This run uses the ASAP7 PDK with modified .lib files. The gates' delay, capacitance and power values were changed, so the results differ from those of the original ASAP7. The other PDK files (.lef, .gds, wire RC) are unchanged.

<file path="config.mk">
export PLATFORM = asap7
export DESIGN_NAME = pipelined_config_tree_accumulator_flat
export DESIGN_NICKNAME = d
export VERILOG_FILES = /design/src/rtl/pipelined_config_tree_accumulator_if.sv /design/src/rtl/pipelined_config_tree_accumulator.sv /design/src/flat_wrapper.sv
export SDC_FILE = /design/constraint.sdc
export NUM_CORES = 1
export LEC_CHECK = 0
export BUFFER_PORTS_ARGS = -buffer_cell BUFx2_ASAP7_75t_R
export CAP_MARGIN = 20
export CORE_ASPECT_RATIO = 1.2
export CORE_MARGIN = 1.5
export CORE_UTILIZATION = 55
export CORNER = TC
export DETAILED_ROUTE_END_ITERATION = 10
export PLACE_DENSITY_LB_ADDON = 0.3
export SYNTH_ARGS = -nofsm -noshare
export SYNTH_HDL_FRONTEND = slang
export SYNTH_SLANG_ARGS = --single-unit
export TC_NLDM_LIB_FILES = /design/modified/asap7sc7p5t_AO_RVT_TT_nldm_211120.lib /design/modified/asap7sc7p5t_INVBUF_RVT_TT_nldm_220122.lib /design/modified/asap7sc7p5t_OA_RVT_TT_nldm_211120.lib /design/modified/asap7sc7p5t_SIMPLE_RVT_TT_nldm_211120.lib /design/modified/asap7sc7p5t_SEQ_RVT_TT_nldm_220123.lib
export TNS_END_PERCENT = 1
</file>
<file path="constraint.sdc">
# times in ps, capacitances in fF
create_clock -name clk_i -period 1002 [get_ports clk_i]
set_input_delay 150.3 -clock clk_i [delete_from_list [all_inputs] [get_ports clk_i]]
set_output_delay 150.3 -clock clk_i [all_outputs]
set_load 0.5 [all_outputs]
</file>
<file path="src/rtl/pipelined_config_tree_accumulator_if.sv">
// Handshake bundle for the pipelined configurable tree accumulator.
// master: upstream PE array + writeback side; slave: the accumulator.
//   in_valid_i/in_ready_o   input beat handshake
//   inputs_i                INPUTS_AMOUNT packed P-bit signed words
//   mode_i                  lane split (00 full, 01 half, 10 quarter, 11 full)
//   acc_len_i               beats per group (0 means 1)
//   out_valid_o/out_ready_i result handshake
//   out_o/out_ovf_o         group sum (low OUT_W bits) and range flag
interface pipelined_config_tree_accumulator_if #(
    parameter int P             = 16,
    parameter int INPUTS_AMOUNT = 8,
    parameter int OUT_W         = 32,
    parameter int ACC_LEN_W     = 8
);
    logic                              in_valid_i;
    logic                              in_ready_o;
    logic [INPUTS_AMOUNT-1:0][P-1:0]   inputs_i;
    logic [1:0]                        mode_i;
    logic [ACC_LEN_W-1:0]              acc_len_i;
    logic                              out_valid_o;
    logic                              out_ready_i;
    logic [OUT_W-1:0]                  out_o;
    logic                              out_ovf_o;

    modport master (
        output in_valid_i,
        output inputs_i,
        output mode_i,
        output acc_len_i,
        output out_ready_i,
        input  in_ready_o,
        input  out_valid_o,
        input  out_o,
        input  out_ovf_o
    );

    modport slave (
        input  in_valid_i,
        input  inputs_i,
        input  mode_i,
        input  acc_len_i,
        input  out_ready_i,
        output in_ready_o,
        output out_valid_o,
        output out_o,
        output out_ovf_o
    );
endinterface

</file>
<file path="src/rtl/pipelined_config_tree_accumulator.sv">
// Pipelined configurable tree accumulator: splits each word into 1/2/4
// signed lanes, reduces all lanes through a registered binary tree and
// accumulates acc_len beats per group into one signed result.
// Ports:
//   clk_i   clock, rising edge
//   rst_ni  synchronous active-low reset
//   bus     slave side of the handshake bundle (see the interface file)
module pipelined_config_tree_accumulator #(
    parameter int P             = 16,
    parameter int INPUTS_AMOUNT = 8,
    parameter int OUT_W         = 32,
    parameter int ACC_LEN_W     = 8
) (
    input  logic clk_i,
    input  logic rst_ni,
    pipelined_config_tree_accumulator_if.slave bus
);

    localparam int N   = INPUTS_AMOUNT;
    localparam int D   = $clog2(N);
    localparam int W_T = P + D + 1;
    localparam int W_A = P + D + ACC_LEN_W + 1;
    localparam int W_X = (W_A > OUT_W) ? W_A : OUT_W;
    localparam int H   = P / 2;
    localparam int Q   = P / 4;

    // Group state
    logic [1:0]           r_mode;
    logic [ACC_LEN_W-1:0] r_len;
    logic [ACC_LEN_W-1:0] r_cnt;

    // Handshake / control
    logic                 w_stall;
    logic                 w_en;
    logic                 w_accept;
    logic                 w_first;
    logic                 w_last;
    logic [1:0]           w_mode;
    logic [ACC_LEN_W-1:0] w_len;
    logic [ACC_LEN_W-1:0] w_cnt_inc;

    // Tree: heap layout, leaves N..2N-1 form level 0, node 1 is the root.
    // Every node is a register, so level l lands one edge after level l-1.
    logic signed [W_T-1:0] w_leaf [N];
    logic signed [W_T-1:0] r_node [1:2*N-1];
    logic [D:0]            r_vld;
    logic [D:0]            r_first;
    logic [D:0]            r_last;

    // Accumulator and output
    logic signed [W_A-1:0] r_acc;
    logic signed [W_A-1:0] w_root;
    logic signed [W_A-1:0] w_acc_next;
    logic signed [W_X-1:0] w_acc_x;
    logic signed [W_X-1:0] w_out_x;
    logic [OUT_W-1:0]      w_out;
    logic                  w_ovf;
    logic [OUT_W-1:0]      r_out;
    logic                  r_ovf;
    logic                  r_out_valid;

    assign w_stall  = r_out_valid && !bus.out_ready_i;
    assign w_en     = !w_stall;
    assign w_accept = bus.in_valid_i && w_en;

    assign bus.in_ready_o  = w_en;
    assign bus.out_valid_o = r_out_valid;
    assign bus.out_o       = r_out;
    assign bus.out_ovf_o   = r_ovf;

    // Mode and length come from the bus only on the first beat of a group.
    assign w_first   = (r_cnt == '0);
    assign w_mode    = w_first ? bus.mode_i : r_mode;
    assign w_len     = !w_first ? r_len :
                       (bus.acc_len_i == '0) ? ACC_LEN_W'(1) :
                       bus.acc_len_i;
    assign w_cnt_inc = r_cnt + 1'b1;
    assign w_last    = (w_cnt_inc == w_len);

    // Per-word lane sum, each lane sign-extended to tree width.
    always_comb begin
        for (int w = 0; w < N; w++) begin
            w_leaf[w] = '0;
            case (w_mode)
                2'b01: begin
                    for (int j = 0; j < 2; j++) begin
                        w_leaf[w] = w_leaf[w] +
                            {{(W_T-H){bus.inputs_i[w][j*H+H-1]}},
                             bus.inputs_i[w][j*H +: H]};
                    end
                end
                2'b10: begin
                    for (int j = 0; j < 4; j++) begin
                        w_leaf[w] = w_leaf[w] +
                            {{(W_T-Q){bus.inputs_i[w][j*Q+Q-1]}},
                             bus.inputs_i[w][j*Q +: Q]};
                    end
                end
                default: begin
                    w_leaf[w] = {{(W_T-P){bus.inputs_i[w][P-1]}},
                                 bus.inputs_i[w]};
                end
            endcase
        end
    end

    assign w_root     = W_A'(r_node[1]);
    assign w_acc_next = r_first[D] ? w_root : r_acc + w_root;

    // Overflow: truncated value, sign-extended back, must equal the exact sum.
    assign w_acc_x = W_X'(w_acc_next);
    assign w_out   = w_acc_x[OUT_W-1:0];
    assign w_out_x = W_X'(signed'(w_out));
    assign w_ovf   = (w_out_x != w_acc_x);

    always_ff @(posedge clk_i) begin
        if (!rst_ni) begin
            r_mode      <= '0;
            r_len       <= '0;
            r_cnt       <= '0;
            r_vld       <= '0;
            r_first     <= '0;
            r_last      <= '0;
            r_acc       <= '0;
            r_out       <= '0;
            r_ovf       <= 1'b0;
            r_out_valid <= 1'b0;
            for (int i = 1; i < 2*N; i++) begin
                r_node[i] <= '0;
            end
        end else if (w_en) begin
            if (w_accept) begin
                r_cnt <= w_last ? '0 : w_cnt_inc;
                if (w_first) begin
                    r_mode <= bus.mode_i;
                    r_len  <= w_len;
                end
            end

            r_vld   <= {r_vld[D-1:0], w_accept};
            r_first <= {r_first[D-1:0], w_first};
            r_last  <= {r_last[D-1:0], w_last};

            for (int i = 0; i < N; i++) begin
                r_node[N+i] <= w_leaf[i];
            end
            for (int i = 1; i < N; i++) begin
                r_node[i] <= r_node[2*i] + r_node[2*i+1];
            end

            if (r_vld[D]) begin
                r_acc <= w_acc_next;
                if (r_last[D]) begin
                    r_out <= w_out;
                    r_ovf <= w_ovf;
                end
            end

            // A new result wins over a same-edge handshake (no bubble).
            if (r_vld[D] && r_last[D]) begin
                r_out_valid <= 1'b1;
            end else if (bus.out_ready_i) begin
                r_out_valid <= 1'b0;
            end
        end
    end

endmodule

</file>
<file path="src/flat_wrapper.sv">
// flat-port wrapper written by rule: the top's interface ports become plain ports
module pipelined_config_tree_accumulator_flat 
#(
    parameter int P             = 16,
    parameter int INPUTS_AMOUNT = 8,
    parameter int OUT_W         = 32,
    parameter int ACC_LEN_W     = 8
)
  (clk_i, rst_ni, bus_in_valid_i, bus_inputs_i, bus_mode_i, bus_acc_len_i, bus_out_ready_i, bus_in_ready_o, bus_out_valid_o, bus_out_o, bus_out_ovf_o);
  pipelined_config_tree_accumulator_if #(.P(P), .INPUTS_AMOUNT(INPUTS_AMOUNT), .OUT_W(OUT_W), .ACC_LEN_W(ACC_LEN_W)) bus_i ();
  input  logic clk_i;
  input  logic rst_ni;
  input wire logic [$bits(bus_i.in_valid_i)-1:0] bus_in_valid_i;
  input wire logic [$bits(bus_i.inputs_i)-1:0] bus_inputs_i;
  input wire logic [$bits(bus_i.mode_i)-1:0] bus_mode_i;
  input wire logic [$bits(bus_i.acc_len_i)-1:0] bus_acc_len_i;
  input wire logic [$bits(bus_i.out_ready_i)-1:0] bus_out_ready_i;
  output wire logic [$bits(bus_i.in_ready_o)-1:0] bus_in_ready_o;
  output wire logic [$bits(bus_i.out_valid_o)-1:0] bus_out_valid_o;
  output wire logic [$bits(bus_i.out_o)-1:0] bus_out_o;
  output wire logic [$bits(bus_i.out_ovf_o)-1:0] bus_out_ovf_o;
  assign bus_i.in_valid_i = bus_in_valid_i;
  assign bus_i.inputs_i = bus_inputs_i;
  assign bus_i.mode_i = bus_mode_i;
  assign bus_i.acc_len_i = bus_acc_len_i;
  assign bus_i.out_ready_i = bus_out_ready_i;
  assign bus_in_ready_o = bus_i.in_ready_o;
  assign bus_out_valid_o = bus_i.out_valid_o;
  assign bus_out_o = bus_i.out_o;
  assign bus_out_ovf_o = bus_i.out_ovf_o;
  pipelined_config_tree_accumulator #(.P(P), .INPUTS_AMOUNT(INPUTS_AMOUNT), .OUT_W(OUT_W), .ACC_LEN_W(ACC_LEN_W)) u_core (.clk_i(clk_i), .rst_ni(rst_ni), .bus(bus_i));
endmodule
</file>
<file path="asap7_excerpts/config.mk">
# From asap7/config.mk (excerpt)
# The design's config.mk overrides what is set with ?=.
export DONT_USE_CELLS          = *x1p*_ASAP7* *xp*_ASAP7*
export DONT_USE_CELLS          += SDF* ICG*
export PLACE_DENSITY ?= 0.60
export MIN_ROUTING_LAYER       ?= M2
export MIN_CLK_ROUTING_LAYER   ?= M4
export MAX_ROUTING_LAYER       ?= M7
</file>
<file path="asap7_excerpts/tech.lef">
# From asap7/lef/asap7_tech_1x_201209.lef (excerpt)
LAYER M1
  TYPE ROUTING ;
  DIRECTION VERTICAL ;
  PITCH 0.036 ;
  WIDTH 0.018 ;
END M1
LAYER M2
  TYPE ROUTING ;
  DIRECTION HORIZONTAL ;
  WIDTH 0.018 ;
  PITCH 0.045 0.036 ;
END M2
LAYER M3
  TYPE ROUTING ;
  DIRECTION VERTICAL ;
  PITCH 0.036 ;
  WIDTH 0.018 ;
END M3
LAYER M4
  TYPE ROUTING ;
  DIRECTION HORIZONTAL ;
  PITCH 0.048 ;
  WIDTH 0.024 ;
END M4
LAYER M5
  TYPE ROUTING ;
  DIRECTION VERTICAL ;
  PITCH 0.048 ;
  WIDTH 0.024 ;
END M5
LAYER M6
  TYPE ROUTING ;
  DIRECTION HORIZONTAL ;
  PITCH 0.064 ;
  WIDTH 0.032 ;
END M6
LAYER M7
  TYPE ROUTING ;
  DIRECTION VERTICAL ;
  PITCH 0.064 ;
  WIDTH 0.032 ;
  TYPE ROUTING ;
  DIRECTION VERTICAL ;
END M7
# From asap7/lef/asap7sc7p5t_28_R_1x_220121a.lef (excerpt)
SITE asap7sc7p5t
  CLASS CORE ;
  SIZE 0.054 BY 0.270 ;
END asap7sc7p5t
</file>
<file path="asap7_excerpts/setRC.tcl">
# From asap7/setRC.tcl (excerpt)
# Resistance in kohm and capacitance in fF, per um of wire. Final timing uses extracted values instead.
set_layer_rc -layer M2 -resistance 4.62311E-02 -capacitance 1.84542E-01
set_layer_rc -layer M3 -resistance 3.63251E-02 -capacitance 1.53955E-01
set_layer_rc -layer M4 -resistance 2.03083E-02 -capacitance 1.89434E-01
set_layer_rc -layer M5 -resistance 1.93005E-02 -capacitance 1.71593E-01
set_layer_rc -layer M6 -resistance 1.18619E-02 -capacitance 1.76146E-01
set_layer_rc -layer M7 -resistance 1.25311E-02 -capacitance 1.47030E-01
set_wire_rc -signal -resistance 3.23151E-02 -capacitance 1.73323E-01
set_wire_rc -clock -resistance 5.13971E-02 -capacitance 1.44549E-01
</file>
<file path="asap7_excerpts/modified/cells.lib">
/* modified .lib: these are not the original PDK's values */
/* An excerpt, not the whole library; the values are the modified ones that the flow read. It holds,
   for a selection of cell families, the type with the most instances after synthesis of run 1. Some
   cells of the worst setup path after layout of run 1 are included. Some of that path's arcs have
   their delay table, with only the index points near the path's slews and loads. Of an arc's
   conditions, only those that set its delay on the path are kept. The other tables are samples, cut
   to their first index points. All files have the units and conditions of the first. Other cells,
   attributes and tables are omitted. */
/* /design/modified/asap7sc7p5t_AO_RVT_TT_nldm_211120.lib (modified) */
library (asap7sc7p5t_AO_RVT_TT_nldm_211120) {
  delay_model : table_lookup;
  capacitive_load_unit (1,ff);
  leakage_power_unit : "1pW";
  time_unit : "1ps";
  voltage_unit : "1V";
  nom_voltage : 0.7;
  lu_table_template (delay_template_7x7_x1) {
    variable_1 : input_net_transition;
    variable_2 : total_output_net_capacitance;
  }
  cell (AO21x1_ASAP7_75t_R) {
    area : 0.08748;
    leakage_power () {
      value : 144.386;
    }
    pin (Y) {
      direction : output;
      function : "(A1 * A2) + (B)";
    }
    pin (A1) {
      direction : input;
      capacitance : 0.400338;
    }
    pin (A2) {
      direction : input;
      capacitance : 0.410414;
    }
    pin (B) {
      direction : input;
      capacitance : 0.410931;
    }
  }
  cell (AOI22x1_ASAP7_75t_R) {
    area : 0.1458;
    pin (Y) {
      direction : output;
      function : "(!A1 * !B1) + (!A1 * !B2) + (!A2 * !B1) + (!A2 * !B2)";
      timing () {
        related_pin : "B2";
        timing_sense : negative_unate;
        timing_type : combinational;
        when : "(!A1 * !A2 * B1)";
        cell_fall (delay_template_7x7_x1) {
          index_1 ("10, 20, 40, 80");
          index_2 ("0.72, 1.44, 2.88");
          values ( \
            "13.8834, 16.6172, 21.8843", \
            "17.8088, 20.7592, 26.1508", \
            "23.1056, 27.0533, 33.7834", \
            "30.11, 35.4286, 44.6088" \
          );
        }
      }
    }
    pin (A1) {
      direction : input;
      capacitance : 0.7713;
    }
    pin (A2) {
      direction : input;
      capacitance : 0.867938;
    }
    pin (B1) {
      direction : input;
      capacitance : 0.703768;
    }
    pin (B2) {
      direction : input;
      capacitance : 0.807372;
    }
  }
}
/* /design/modified/asap7sc7p5t_INVBUF_RVT_TT_nldm_220122.lib (modified) */
library (asap7sc7p5t_INVBUF_RVT_TT_nldm_211120) {
  lu_table_template (delay_template_7x7_x1) {
    variable_1 : input_net_transition;
    variable_2 : total_output_net_capacitance;
  }
  power_lut_template (power_template_7x7_x1) {
    variable_1 : input_transition_time;
    variable_2 : total_output_net_capacitance;
  }
  cell (BUFx2_ASAP7_75t_R) {
    area : 0.0729;
    leakage_power () {
      value : 166.44;
    }
    pin (Y) {
      direction : output;
      function : "A";
      timing () {
        related_pin : "A";
        timing_sense : positive_unate;
        timing_type : combinational;
        cell_rise (delay_template_7x7_x1) {
          index_1 ("5, 10, 20");
          index_2 ("1.44, 2.88");
          values ( \
            "16.9677, 20.2898", \
            "18.7488, 22.0011", \
            "21.9856, 25.2599" \
          );
        }
      }
      internal_power () {
        related_pin : "A";
        rise_power (power_template_7x7_x1) {
          index_1 ("5, 10, 20");
          index_2 ("1.44, 2.88");
          values ( \
            "0.182483, 0.191209", \
            "0.178655, 0.186657", \
            "0.170689, 0.175797" \
          );
        }
      }
    }
    pin (A) {
      direction : input;
      capacitance : 0.528936;
    }
  }
  cell (INVx1_ASAP7_75t_R) {
    area : 0.04374;
    leakage_power () {
      value : 43.9966;
    }
    pin (Y) {
      direction : output;
      function : "!A";
      timing () {
        related_pin : "A";
        timing_sense : negative_unate;
        timing_type : combinational;
        cell_rise (delay_template_7x7_x1) {
          index_1 ("20, 40");
          index_2 ("0.72, 1.44, 2.88");
          values ( \
            "13.68, 18.0169, 24.9742", \
            "18.5141, 24.4243, 33.3186" \
          );
        }
      }
    }
    pin (A) {
      direction : input;
      capacitance : 0.52074;
    }
  }
}
/* /design/modified/asap7sc7p5t_OA_RVT_TT_nldm_211120.lib (modified) */
library (asap7sc7p5t_OA_RVT_TT_nldm_211120) {
  lu_table_template (delay_template_7x7_x1) {
    variable_1 : input_net_transition;
    variable_2 : total_output_net_capacitance;
  }
  cell (OA211x2_ASAP7_75t_R) {
    area : 0.11664;
    leakage_power () {
      value : 169.537;
    }
    pin (Y) {
      direction : output;
      function : "(A1 * B * C) + (A2 * B * C)";
    }
    pin (A1) {
      direction : input;
      capacitance : 0.449045;
    }
    pin (A2) {
      direction : input;
      capacitance : 0.475555;
    }
    pin (B) {
      direction : input;
      capacitance : 0.362307;
    }
    pin (C) {
      direction : input;
      capacitance : 0.372098;
    }
  }
  cell (OA221x2_ASAP7_75t_R) {
    area : 0.23328;
    pin (Y) {
      direction : output;
      function : "(A1 * B1 * C) + (A1 * B2 * C) + (A2 * B1 * C) + (A2 * B2 * C)";
      timing () {
        related_pin : "B2";
        timing_sense : positive_unate;
        timing_type : combinational;
        when : "(A1 * !A2 * !B1 * C)";
        cell_fall (delay_template_7x7_x1) {
          index_1 ("5, 10, 20");
          index_2 ("1.44, 2.88, 5.76");
          values ( \
            "44.5171, 49.9954, 58.7571", \
            "46.2653, 51.74, 60.5034", \
            "50.2549, 55.715, 64.4678" \
          );
        }
      }
    }
    pin (A1) {
      direction : input;
      capacitance : 0.79677;
    }
    pin (A2) {
      direction : input;
      capacitance : 0.853858;
    }
    pin (B1) {
      direction : input;
      capacitance : 0.779786;
    }
    pin (B2) {
      direction : input;
      capacitance : 0.839551;
    }
    pin (C) {
      direction : input;
      capacitance : 0.826274;
    }
  }
}
/* /design/modified/asap7sc7p5t_SIMPLE_RVT_TT_nldm_211120.lib (modified) */
library (asap7sc7p5t_SIMPLE_RVT_TT_nldm_211120) {
  lu_table_template (delay_template_7x7_x1) {
    variable_1 : input_net_transition;
    variable_2 : total_output_net_capacitance;
  }
  power_lut_template (power_template_7x7_x1) {
    variable_1 : input_transition_time;
    variable_2 : total_output_net_capacitance;
  }
  cell (AND2x2_ASAP7_75t_R) {
    area : 0.08748;
    leakage_power () {
      value : 88.3737;
    }
    pin (Y) {
      direction : output;
      function : "(A * B)";
      timing () {
        related_pin : "A";
        timing_sense : positive_unate;
        timing_type : combinational;
        cell_rise (delay_template_7x7_x1) {
          index_1 ("5, 10");
          index_2 ("1.44, 2.88, 5.76");
          values ( \
            "17.267, 20.451, 25.983", \
            "18.3433, 21.5178, 27.071" \
          );
        }
      }
    }
    pin (A) {
      direction : input;
      capacitance : 0.347995;
    }
    pin (B) {
      direction : input;
      capacitance : 0.378952;
    }
  }
  cell (FAx1_ASAP7_75t_R) {
    area : 0.20412;
    pin (CON) {
      direction : output;
      function : "(!A * !B) + (!A * !CI) + (!B * !CI)";
      timing () {
        related_pin : "CI";
        timing_sense : negative_unate;
        timing_type : combinational;
        when : "(!A * B)";
        cell_rise (delay_template_7x7_x1) {
          index_1 ("5, 10, 20, 40");
          index_2 ("0.72, 1.44");
          values ( \
            "16.1204, 21.1922", \
            "17.4629, 22.5135", \
            "20.0886, 25.215", \
            "25.6499, 30.958" \
          );
        }
      }
    }
    pin (SN) {
      direction : output;
      function : "(A * B * !CI) + (A * !B * CI) + (!A * B * CI) + (!A * !B * !CI)";
    }
    pin (A) {
      direction : input;
      capacitance : 1.57119;
    }
    pin (B) {
      direction : input;
      capacitance : 1.71717;
    }
    pin (CI) {
      direction : input;
      capacitance : 1.28524;
    }
  }
  cell (MAJx2_ASAP7_75t_R) {
    area : 0.13122;
    leakage_power () {
      value : 116.018;
    }
    pin (Y) {
      direction : output;
      function : "(A * B) + (A * C) + (B * C)";
    }
    pin (A) {
      direction : input;
      capacitance : 0.513951;
    }
    pin (B) {
      direction : input;
      capacitance : 0.969831;
    }
    pin (C) {
      direction : input;
      capacitance : 0.824749;
    }
  }
  cell (NAND2x1_ASAP7_75t_R) {
    area : 0.08748;
    leakage_power () {
      value : 52.0042;
    }
    pin (Y) {
      direction : output;
      function : "(!A) + (!B)";
      timing () {
        related_pin : "A";
        timing_sense : negative_unate;
        timing_type : combinational;
        cell_rise (delay_template_7x7_x1) {
          index_1 ("5, 10");
          index_2 ("0.72, 1.44");
          values ( \
            "15.2543, 19.6117", \
            "17.776, 22.2764" \
          );
        }
      }
    }
    pin (A) {
      direction : input;
      capacitance : 0.712932;
    }
    pin (B) {
      direction : input;
      capacitance : 0.713038;
    }
  }
  cell (NOR2x1_ASAP7_75t_R) {
    area : 0.08748;
    leakage_power () {
      value : 45.1345;
    }
    pin (Y) {
      direction : output;
      function : "(!A * !B)";
      timing () {
        related_pin : "A";
        timing_sense : negative_unate;
        timing_type : combinational;
        cell_rise (delay_template_7x7_x1) {
          index_1 ("10, 20, 40, 80");
          index_2 ("0.72, 1.44, 2.88");
          values ( \
            "18.538, 23.3987, 32.9488", \
            "22.6415, 28.0503, 37.6517", \
            "28.1135, 34.6288, 45.9495", \
            "35.0287, 43.6677, 57.9062" \
          );
        }
      }
    }
    pin (A) {
      direction : input;
      capacitance : 0.86117;
    }
    pin (B) {
      direction : input;
      capacitance : 0.874775;
    }
  }
  cell (OR2x2_ASAP7_75t_R) {
    area : 0.08748;
    leakage_power () {
      value : 93.1153;
    }
    pin (Y) {
      direction : output;
      function : "(A) + (B)";
    }
    pin (A) {
      direction : input;
      capacitance : 0.461112;
    }
    pin (B) {
      direction : input;
      capacitance : 0.473895;
    }
  }
  cell (OR4x1_ASAP7_75t_R) {
    area : 0.10206;
    pin (Y) {
      direction : output;
      function : "(A) + (B) + (C) + (D)";
      timing () {
        related_pin : "C";
        timing_sense : positive_unate;
        timing_type : combinational;
        cell_fall (delay_template_7x7_x1) {
          index_1 ("10, 20, 40, 80");
          index_2 ("0.72, 1.44");
          values ( \
            "42.9456, 47.6676", \
            "45.2907, 50.0303", \
            "49.7663, 54.4908", \
            "56.7295, 61.6649" \
          );
        }
      }
    }
    pin (A) {
      direction : input;
      capacitance : 0.542519;
    }
    pin (B) {
      direction : input;
      capacitance : 0.502188;
    }
    pin (C) {
      direction : input;
      capacitance : 0.498477;
    }
    pin (D) {
      direction : input;
      capacitance : 0.516181;
    }
  }
  cell (TIELOx1_ASAP7_75t_R) {
    area : 0.04374;
    leakage_power () {
      value : 1.00991;
    }
    pin (L) {
      direction : output;
      function : "0";
    }
  }
  cell (XNOR2x2_ASAP7_75t_R) {
    area : 0.16038;
    leakage_power () {
      value : 219.979;
    }
    pin (Y) {
      direction : output;
      function : "(A * B) + (!A * !B)";
      timing () {
        related_pin : "A";
        timing_sense : positive_unate;
        timing_type : combinational;
        when : "B";
        cell_rise (delay_template_7x7_x1) {
          index_1 ("5, 10, 20");
          index_2 ("1.44, 2.88");
          values ( \
            "23.4613, 27.4207", \
            "24.6983, 28.6572", \
            "27.1069, 31.0527" \
          );
        }
      }
      internal_power () {
        related_pin : "B";
        when : "!A";
        rise_power (power_template_7x7_x1) {
          index_1 ("5, 10, 20");
          index_2 ("1.44, 2.88, 5.76");
          values ( \
            "0.450516, 0.457727, 0.464813", \
            "0.446873, 0.453785, 0.460612", \
            "0.44151, 0.448422, 0.455636" \
          );
        }
      }
    }
    pin (A) {
      direction : input;
      capacitance : 0.680859;
    }
    pin (B) {
      direction : input;
      capacitance : 0.658244;
    }
  }
}
/* /design/modified/asap7sc7p5t_SEQ_RVT_TT_nldm_220123.lib (modified) */
library (asap7sc7p5t_SEQ_RVT_TT_nldm_220123) {
  lu_table_template (delay_template_7x7) {
    variable_1 : input_net_transition;
    variable_2 : total_output_net_capacitance;
  }
  power_lut_template (passive_power_template_7x1) {
    variable_1 : input_transition_time;
  }
  cell (DFFHQNx1_ASAP7_75t_R) {
    area : 0.2916;
    leakage_power () {
      value : 236.629;
    }
    pin (QN) {
      direction : output;
      function : "IQN";
      timing () {
        related_pin : "CLK";
        timing_sense : non_unate;
        timing_type : rising_edge;
        cell_fall (delay_template_7x7) {
          index_1 ("5, 10, 20");
          index_2 ("1.44, 2.88");
          values ( \
            "47.5914, 55.4082", \
            "49.2245, 57.0421", \
            "52.301, 60.117" \
          );
        }
      }
    }
    pin (CLK) {
      direction : input;
      capacitance : 0.327568;
      internal_power () {
        when : "(!D * !QN)";
        fall_power (passive_power_template_7x1) {
          index_1 ("5, 10, 20");
          values ( \
            "0.407424, 0.404988, 0.400799" \
          );
        }
      }
    }
    pin (D) {
      direction : input;
      capacitance : 0.385587;
    }
    ff (IQN,IQNN) {
      clocked_on : "CLK";
      next_state : "!D";
    }
  }
}
</file>
# results with the modified .lib
* Word level (Yosys, flattened, before mapping) *
Memory sizes are Yosys's and may differ from the RTL's.
Index checks and enable logic that the tools add are counted.

storage, ports and cells
  flip-flop bits (word level) = 87
  bits in writable memories = 300
  output and inout port bits = 35
  word-level logic and storage cells = 117
  memories kept = 1

cells by class
  add/subtract/negate cells = 41
  eq/ne operators = 3
  mux-type cells = 34
  bitwise gates (word level) = 16
  reductions and logical operators = 13

memory list
  name           words  width  read ports  clocked after memory_dff  write ports  RTL line                                 text
  u_core.r_node  15     20     15          0                         15           pipelined_config_tree_accumulator.sv:45  logic signed [W_T-1:0] r_node [1:2*N-1];

operators by type and width
  cell                                                  number
  adder 20 bit                                          23
  case mux 20 bit (2 select lines)                      8
  2-to-1 mux 20 bit                                     15
  adder 8 x 8 -> 9 bit                                  8
  adder 4 x 4 -> 5 bit                                  8
  adder 28 x 20 -> 28 bit                               1
  2-to-1 mux 28 bit                                     1
  2-to-1 mux 8 bit                                      3
  zero test 8 bit                                       2
  bitwise OR 1 bit                                      15
  adder 8 x 1 -> 8 bit (second input constant)          1
  equality test 8 bit                                   1
  2-to-1 mux 1 bit                                      6
  AND reduction 2 bit                                   3
  AND reduction 3 bit                                   2
  logical AND 1 bit                                     3
  equality test 2 x 1 -> 1 bit (second input constant)  1
  equality test 2 bit (second input constant)           1
  zero test 1 bit                                       2
  2-to-1 mux 2 bit                                      1
  nonzero test 2 bit                                    1
  NOT 1 bit                                             1

* Longest topological paths before layout *
Gate-level depths: netlist of run 1.

  depth after elaboration = 6
  gate-level depth with buffers = 20
  gate-level depth less buffers = 19

* Least setup slack after synthesis of run 1 *
No wires, ideal clock.

  path type = in2reg
  from = in bus_inputs_i[20]
  to = reg u_core.r_node[0][188] (netlist name)
  setup time = 4.8 ps
  arrival time = 646.9 ps
  path slack = 350.3 ps
  stages = 16
  buffers on the path = 2
  cell sequence = AND2x2 INVx1 FAx1 XNOR2x2 XNOR2x2 FAx1 MAJx2 MAJx2 OR3x1 AO21x1 AO221x1 AO221x1 BUFx2 AO21x1 OA211x2 BUFx2

RTL lines
  what             RTL line            text
  start, declared  flat_wrapper.sv:14  input wire logic [$bits(bus_i.inputs_i)-1:0] bus_inputs_i;

* Cells and area after synthesis of run 1, for the excerpt's cell types *
cells by type
  library cell                   number  area of all instances (um2)
  BUFx2                          408     29.743
  INVx1                          383     16.752
  DFFHQNx1                       355     103.518
  OA211x2                        249     29.043
  XNOR2x2                        234     37.529
  NAND2x1                        234     20.470
  AO21x1                         174     15.222
  MAJx2                          167     21.914
  FAx1                           128     26.127
  AND2x2                         83      7.261
  OR2x2                          82      7.173
  NOR2x1                         43      3.762
  OR4x1                          19      1.939
  AOI22x1                        5       0.729
  OA221x2                        3       0.700
  TIELOx1                        1       0.044
  types not in the excerpt (27)  681     88.267
  all cells                      3249    410.194

* Slew, load and delay along the final worst setup path of run 1 *
Extracted parasitics: loads include the wires, and delays are computed at the effective capacitance, not at the whole load.

start of the path
  path type = reg2reg
  clock arrival at the launching flip-flop = 90.5 ps

arcs
  library cell  arc      transitions  input wire delay (ps)  input transition (ps)  fanout  load capacitance (fF)  arc delay (ps)  arrival at the output (ps)
  DFFHQNx1      CLK->QN  rise->fall   0.0                    14.8                   3       2.87                   58.3            148.9
  NOR2x1        A->Y     fall->rise   0.3                    33.2                   1       1.32                   31.3            180.5
  FAx1          CI->CON  rise->fall   0.1                    35.7                   2       1.45                   24.6            205.3
  INVx1         A->Y     fall->rise   0.1                    30.0                   1       1.34                   20.5            225.8
  FAx1          CI->CON  rise->fall   0.1                    23.3                   2       1.72                   22.5            248.4
  MAJx2         C->Y     fall->fall   0.1                    31.0                   2       1.92                   30.9            279.4
  OA221x2       B2->Y    fall->fall   0.2                    12.7                   3       2.50                   51.2            330.9
  OR4x1         C->Y     fall->fall   0.5                    24.8                   1       0.42                   44.3            375.7
  OA211x2       B->Y     fall->fall   0.0                    13.9                   3       2.59                   57.4            433.0
  AOI22x1       B1->Y    fall->rise   0.2                    27.1                   1       0.83                   23.6            456.9
  AOI22x1       B2->Y    rise->fall   0.1                    29.8                   2       2.08                   26.4            483.4
  MAJx2         C->Y     fall->fall   0.3                    32.4                   1       1.13                   29.6            513.3
  MAJx2         C->Y     fall->fall   0.1                    10.0                   2       1.60                   25.3            538.8
  MAJx2         C->Y     fall->fall   0.1                    11.5                   1       0.86                   24.1            563.0
  MAJx2         C->Y     fall->fall   0.1                    9.2                    1       1.90                   25.6            588.7
  FAx1          CI->CON  fall->rise   0.3                    12.7                   1       0.70                   18.0            607.0
  INVx1         A->Y     rise->fall   0.1                    35.1                   2       2.70                   26.2            633.2
  FAx1          CI->SN   fall->fall   0.2                    30.9                   1       1.32                   48.4            681.8
  OA211x2       A1->Y    fall->fall   0.2                    38.3                   1       0.43                   51.5            733.5

end of the path
  arrival time = 733.5 ps
  data required time = 1078.5 ps
  path slack = 345.0 ps

# results with the modified .lib
==> results of run 1 <==
-- cell type report --
| class | instances | area [µm²] | area share |
|---|---|---|---|
| multi-input cells | 2093 | 259.4 | 0.6351 |
| flip-flops and latches | 355 | 103.5 | 0.2535 |
| inverters | 384 | 16.85 | 0.04127 |
| repair buffers | 191 | 14.42 | 0.03531 |
| clock buffers | 26 | 6.853 | 0.01678 |
| well taps | 220 | 6.415 | 0.01571 |
| clock inverters | 8 | 0.9040 | 0.002213 |
| tie cells | 1 | 0.04374 | 0.0001071 |
-- worst max-delay path, cell delays in order (launching register included) --
cell and delay, ps:
DFFHQNx1 58, NOR2x1 31, FAx1 25, INVx1 20
FAx1 22, MAJx2 31, OA221x2 51, OR4x1 44
OA211x2 57, AOI22x1 24, AOI22x1 26, MAJx2 30
MAJx2 25, MAJx2 24, MAJx2 26, FAx1 18
INVx1 26, FAx1 48, OA211x2 52
-- power by group through the flow --
| stage | clock, mW | sequential, mW | combinational, mW |
|---|---|---|---|
| 6_report | 0.275 | 0.483 | 0.598 |
| 5_1_grt | 0.291 | 0.490 | 0.629 |
| 4_1_cts | 0.279 | 0.483 | 0.598 |
| 3_5_place_dp | 0 | 0.493 | 0.597 |
| 3_3_place_gp | 0 | 0.490 | 0.587 |
| 2_1_floorplan | 0 | 0.466 | 0.589 |
-- placed cells by master (no fill, tap or decap), types with 8 or more instances in the layout --
| master | n |
|---|---|
| AND2x2 | 83 |
| AND3x1 | 47 |
| AND4x1 | 20 |
| AND5x1 | 10 |
| AO21x1 | 173 |
| AO221x1 | 68 |
| AO222x2 | 19 |
| AO22x1 | 18 |
| AO32x1 | 18 |
| AOI21x1 | 24 |
| AOI221x1 | 8 |
| BUFx16f | 17 |
| BUFx2 | 174 |
| BUFx3 | 12 |
| DFFHQNx1 | 355 |
| FAx1 | 128 |
| INVx1 | 383 |
| MAJx2 | 167 |
| NAND2x1 | 234 |
| NOR2x1 | 43 |
| OA211x2 | 249 |
| OA21x2 | 111 |
| OA22x2 | 19 |
| OAI21x1 | 22 |
| OAI22x1 | 51 |
| OR2x2 | 82 |
| OR3x1 | 62 |
| OR4x1 | 19 |
| OR5x1 | 10 |
| XNOR2x2 | 234 |
| XOR2x2 | 139 |
-- metrics by stage --
| step | util | hold slack (ps) |
|---|---|---|
| 3_5_place_dp | 0.5419 | 55.87 |
| 6_report | 0.5524 | 55.42 |
| 5_1_grt | 0.5524 | 57.24 |
| 4_1_cts | 0.5524 | 55.97 |
| 2_1_floorplan | - | 51.88 |
| 3_3_place_gp | 0.5419 | 54.56 |
-- registers in the layout, indices dropped and copies added (netlist names) --
register / count
u_core.r_mode: 2
u_core.r_first: 4
u_core.r_cnt: 8
u_core.bus.out_valid_o: 1
u_core.bus.out_o: 28
u_core.r_len: 8
u_core.r_last: 4
u_core.r_vld: 4
u_core.r_acc: 28
u_core.r_node: 268
-- metal layers --
metal / vias to the layer above / part of all wire
M4: 112 / 0.084
M7: - / 0
M1: 10130 / -
M5: 0 / 0.023
M3: 1278 / 0.51
M2: 14820 / 0.38
M6: 0 / 0
-- cell families (layout without fill, tap and decap cells) --
| logic type | Yosys count | in the layout | share of synthesized area |
|---|---|---|---|
| AOI/OAI and AO/OA | 806 | 806 | 0.2330 |
| xor gates and xnor gates | 374 | 374 | 0.1463 |
| DFF | 355 | 355 | 0.2524 |
| and+or+nand+nor | 618 | 618 | 0.1360 |
| other | 1 | 1 | 0.0001066 |
| buffers and inverters | 800 | 609 | 0.1152 |
| adders and majority gates | 295 | 295 | 0.1171 |
-- how the worst max path moves through the flow --
stage                     slack (ps)             startpoint  cells after the start               endpoint
after floorplan                  350       bus_inputs_i[20]                     16  u_core.r_node[0][188]
after global placement           332       bus_inputs_i[96]                     15  u_core.r_node[0][299]
after detailed placement         319       bus_inputs_i[96]                     15  u_core.r_node[0][292]
after CTS                        349  u_core.r_node[0][240]                     18  u_core.r_node[0][137]
after global routing             322  u_core.r_node[0][240]                     18  u_core.r_node[0][137]
final                            345  u_core.r_node[0][240]                     18  u_core.r_node[0][137]
==> reports/results.txt, run 1 <==
Initial Util = 0.5548
Synth area leader = DFFHQNx1
Hold Buf Count CTS = 0
status = complete, no violations
post-cts sizing count = 0
width of the die = 27.93 µm
die area = 919.3 µm²
clock sink count = 355
final setup vio count = 0
Hold Vio Cnt, Final = 0
IO Port Bufs = 175
Placed Area = 400.6 µm²
gr busiest metal = M2
Rows = 110
final cell count without fillers = 3,278
post-synthesis cell count = 3,249
design area = 408.4 µm²
M3 usage = 0.2117
critical path type = flip-flop to flip-flop
die height = 32.92 µm
RSZ-0062 raised after global routing = no
vias post-DR = 26,350
Static Leak = 326.1 nW
Critical Path End Type = flip-flop
M4 Routed Length = 647 µm
average via count per standard cell = 8.038
Hold Crit Depth = 1
gr ovfl total = 0
post-route setup slack = 345.0 ps
synth-to-layout area growth = -0.4374%
post-place setup slack = 318.6 ps
Final period util = 0.6557
final count of pins violating max slew = 0
Yosys cell types = 43
M3 WL = 3927 µm
FF-to-FF path depth = 18
Psw = 0.4682 mW
largest net degree at the start of global routing = 184
worst vdd ir = 1.380 mV
Pint = 0.8878 mW
Worst setup SP type = flip-flop
core area = 739.4 µm²
Clock power frac = 0.203
TritonCTS buffer count = 19
M4 GRT Util = 0.01425
Area contributors post-synth = DFFHQNx1 25%, XNOR2x2 9.1%, BUFx2 7.3%, OA211x2 7.1%, FAx1 6.4%
HPWL after DPL = 5802 µm
clk_skew = 10.64 ps
M2 Resource Use GR = 0.2268
Post-Place Cells = 3,244
worst hold endpoint = u_core.r_node[0][59]
top cells by count, synth = 408 x BUFx2, 383 x INVx1, 355 x DFFHQNx1
Fmax = 1522 MHz
Final nets = 3,315
min Tclk post-route = 657.0 ps
DRC Markers = 0
clock tree buffer depth = 3
Clock Latency Late Sink = 92 ps
Critical Path RT = 1079 ps
CTS root buffer = BUFx8
reg2reg setup slack = 345 ps
total power draw = 1.356 mW
number of synthesized register bits = 355
CTS tree = built
top-area cell type share of the netlist area = 0.2524
global-route wire length before repair = 12,250 µm
Comb power frac = 0.441
Synth Cell Area = 410.2 µm²
Maximum Capacitance Violations = 0
switch share = 0.3452
vias in the first global route = 24,790
worst endpoint data arrival time = 734 ps
GRT Util Overall = 0.09731
asr flop ratio synth = 0
clk slew on worst S/H paths = 15 ps
Reg-to-Reg End = u_core.r_node[0][137]
antenna violation net count after detailed routing = 0
Cell Pwr Density = 3321 mW/mm²
Initial DRC Count = 744
Fillers = 3,683
WL final = 7657 µm
io pins = 177
Synthesis Warnings = 2
Worst Hold Launch = u_core.r_node[0][59]
ratio of cells with drive above 1 in the final layout = 0.4408
M2 wire length = 2908 µm
most common cell in the netlist = BUFx2
post-synthesis average cell area = 0.1263 µm²
Rel. slew slack = 0.02489
hold crit path type = flip-flop to flip-flop
sequential-to-total area share from yosys stat = 0.2524
slew of the pin with the lowest slew margin = 312.0 ps
# H-tree levels = 1
Setup Buffers After CTS = 0
GPL Wtd Cong = 0.5662
Detailed Routing Iterations Pass 1 = 4
Ant. Diodes = 0
DR WL/cell = 2.336 µm
top_reg_cell synth = DFFHQNx1
net count after synthesis = 3,519
setup TNS = 0 ps
worst-path maximum fanout = 3
Critical R2R Launch = u_core.r_node[0][240]
Flop pwr share = 0.356
Power figures use the tool's default switching activity.
==> run 2, diff against run 1 <==
--- a/config.mk
+++ b/config.mk
@@ -5,6 +5,7 @@
 export SDC_FILE = /design/constraint.sdc
 export NUM_CORES = 1
 export LEC_CHECK = 0
+export ABC_AREA = 1
 export BUFFER_PORTS_ARGS = -buffer_cell BUFx2_ASAP7_75t_R
 export CAP_MARGIN = 20
 export CORE_ASPECT_RATIO = 1.2
==> constraint.sdc (replaced) <==
# times in ps, capacitances in fF
create_clock -name clk_i -period 530 [get_ports clk_i]
set_input_delay 79.5 -clock clk_i [delete_from_list [all_inputs] [get_ports clk_i]]
set_output_delay 79.5 -clock clk_i [all_outputs]
set_load 0.5 [all_outputs]
# results with the modified .lib
==> run 2 against run 1 <==
Against the previous run: power rose by 110%; synthesized cell count rose by 3.2%; final cell count rose by 10%; combinational power rose by 150%; largest power group unchanged.
==> reports/results.txt, run 2 <==
FF-to-FF path depth = 12
global-route wire length before repair = 12,700 µm
Comb power frac = 0.514
Pint = 1.790 mW
# H-tree levels = 1
post-place setup slack = -39.13 ps
number of flip-flops in the largest register = 268
commonest non-fill, non-tap cells in the layout = 625 x INVx1, 355 x DFFHQNx1, 275 x AND2x2
Max stage delay on crit path = 57 ps
asr flop ratio synth = 0
DR WL/cell = 2.194 µm
worst hold endpoint = u_core.r_mode[1]
gr ovfl total = 0
status = complete, no violations
M4 Routed Length = 660 µm
most common cell in the netlist = INVx1
post-synthesis average cell area = 0.1212 µm²
clock sink count = 355
clock tree buffer depth = 3
critical path type = flip-flop to flip-flop
net count after synthesis = 3,623
synth-to-layout area growth = 3.815%
Detailed Routing Iterations Pass 1 = 4
most common cell after layout, fill and taps aside = INVx1
post-synthesis cell count = 3,353
Fmax = 1978 MHz
Synthesis Warnings = 2
Initial DRC Count = 589
Most flops, register = u_core.r_node
slew of the pin with the lowest slew margin = 238.1 ps
Clock power frac = 0.180
sequential-to-total area share from yosys stat = 0.2548
die height = 32.77 µm
core area = 729.5 µm²
GRT Util Overall = 0.1031
die area = 911.4 µm²
worst-path maximum fanout = 40
vias in the first global route = 25,900
Final period util = 0.9540
crit path cell chain = AND4x1, NAND2x2, AND2x4, AOI21x1, INVx4, AND2x4, INVx5, AND2x4, INVx3, OA22x2, AND2x2, OAI22x1
Flop pwr share = 0.306
Initial Util = 0.5570
hold crit path type = input port to flip-flop
Maximum Capacitance Violations = 0
vias post-DR = 27,050
Worst Hold Launch = bus_mode_i[1]
TritonCTS buffer count = 19
Final nets = 3,648
uppermost layer routed = M5
most used cell, CP = AND2x4
Fillers = 3,678
clk slew on worst S/H paths = 16 ps
IO Port Bufs = 175
Clock Latency Late Sink = 90 ps
DRC Markers = 0
reg2reg setup slack = 24 ps
switch share = 0.3777
clk_skew = 8.820 ps
min Tclk post-route = 505.6 ps
hold_ws = 17.14 ps
Area contributors post-synth = DFFHQNx1 25%, XOR2x2 10%, INVx1 6.8%, FAx1 6.4%, AOI21x1 6.2%
top_reg_cell synth = DFFHQNx1
Critical Path RT = 596 ps
number of synthesized register bits = 355
Post-Place Cells = 3,575
Static Leak = 336.5 nW
largest net degree at the start of global routing = 177
Worst setup SP type = flip-flop
WL final = 7918 µm
width of the die = 27.81 µm
M3 WL = 4120 µm
HPWL after DPL = 6356 µm
Hold Vio Cnt, Final = 0
final setup vio count = 0
worst endpoint data arrival time = 572 ps
antenna violation net count after detailed routing = 0
Synth area leader = DFFHQNx1
Yosys cell types = 40
Ant. Diodes = 0
Rel. slew slack = 0.2560
average via count per standard cell = 7.496
Slowest-stage cell, CP = DFFHQNx1
worst vdd ir = 3.041 mV
CTS root buffer = BUFx8
Hold Crit Depth = 3
post-route setup slack = 24.37 ps
top-area cell type share of the netlist area = 0.2548
Critical Path End Type = flip-flop
Synth Cell Area = 406.3 µm²
ratio of cells with drive above 1 in the final layout = 0.2937
Cell Pwr Density = 6820 mW/mm²
Psw = 1.087 mW
M2 wire length = 2997 µm
GPL Wtd Cong = 0.5842
io pins = 177
Rows = 109
top cells by count, synth = 627 x INVx1, 355 x DFFHQNx1, 275 x AND2x2
Critical R2R Launch = u_core.r_cnt[6]
final cell count without fillers = 3,609
CTS tree = built
final count of pins violating max slew = 0
Setup Buffers After CTS = 0
RSZ-0062 raised after global routing = no
Reg-to-Reg End = u_core.r_node[0][187]
## run 2: cell count changes in the layout (fill, tap and decap cells not counted), sizes merged, moves of 156 or more
cell   previous run  this run
XNOR2           235        62
OA211           249         5
INV             391       640
AND2             84       279
AOI21            24       217
MAJ             167        11
## run 2: worst max-delay path by stage
stage,from,endpoint,slack (ps),depth (start not counted)
3_3_place_gp,bus_inputs_i[116],u_core.r_node[0][309],-25,15
2_1_floorplan,bus_inputs_i[68],u_core.r_node[0][259],6,14
3_5_place_dp,bus_inputs_i[116],u_core.r_node[0][311],-39,15
5_1_grt,u_core.r_cnt[6],u_core.r_node[0][187],4,12
6_report,u_core.r_cnt[6],u_core.r_node[0][187],24,12
4_1_cts,u_core.r_cnt[6],u_core.r_node[0][187],7,12
## run 2: layer usage
layer,GRT usage,vias to the layer above
M7,0,-
M6,0,0
M5,0.01353,0
M4,0.01622,112
M3,0.2279,1302
M2,0.2380,15010
M1,-,10630
## run 2: cells by family after synthesis
family,count (synthesis),share of synthesized area
other,1,0.0001077
AO/OA/AOI/OAI,982,0.2888
flip-flops,355,0.2548
buffers and inverters,864,0.1111
XOR/XNOR,321,0.1267
AND/OR/NAND/NOR,691,0.1506
adder cells (fa/ha/maj),139,0.06786
## run 2: cell type report
class,instances,area (µm²),share of cell area
Clock buffer,25,6.707,0.01590
Multi-Input combinational cell,2133,257.6,0.6107
Tie cell,1,0.04374,0.0001037
Inverter,632,27.94,0.06623
Sequential cell,355,103.5,0.2454
Tap cell,218,6.357,0.01507
Timing Repair Buffer,236,18.62,0.04414
Clock inverter,9,1.021,0.002420
## run 2: timing repair
action	in CTS	in global routing
gates resized for setup	0	1
hold buffers	0	0
setup endpoints to repair	0	17
## run 2: per-stage QoR
stage	TNS [ps]	instance area, µm²	total power, mW	util
3_5_place_dp	-636.2	414.0	2.377	0.5676
5_1_grt	0	421.8	2.997	0.5782
6_report	0	421.8	2.877	0.5782
4_1_cts	0	421.8	2.887	0.5782
3_3_place_gp	-191.7	414.0	2.351	0.5676
2_1_floorplan	0	406.3	2.197	-
## run 2: power by group through the flow
stage | sequential, mW | combinational (mW) | clock (mW)
final | 0.881 | 1.48 | 0.516
after global placement | 0.895 | 1.46 | 0
after detailed placement | 0.899 | 1.48 | 0
after CTS | 0.882 | 1.48 | 0.523
after floorplan | 0.877 | 1.32 | 0
after global routing | 0.891 | 1.56 | 0.543
## run 2: critical path: cells and delay by family (launching register included)
family                 cells  cell delay, ps
flip-flops                 1              57
AND/OR/NAND/NOR            6             197
buffers and inverters      3             100
AO/OA/AOI/OAI              3             108
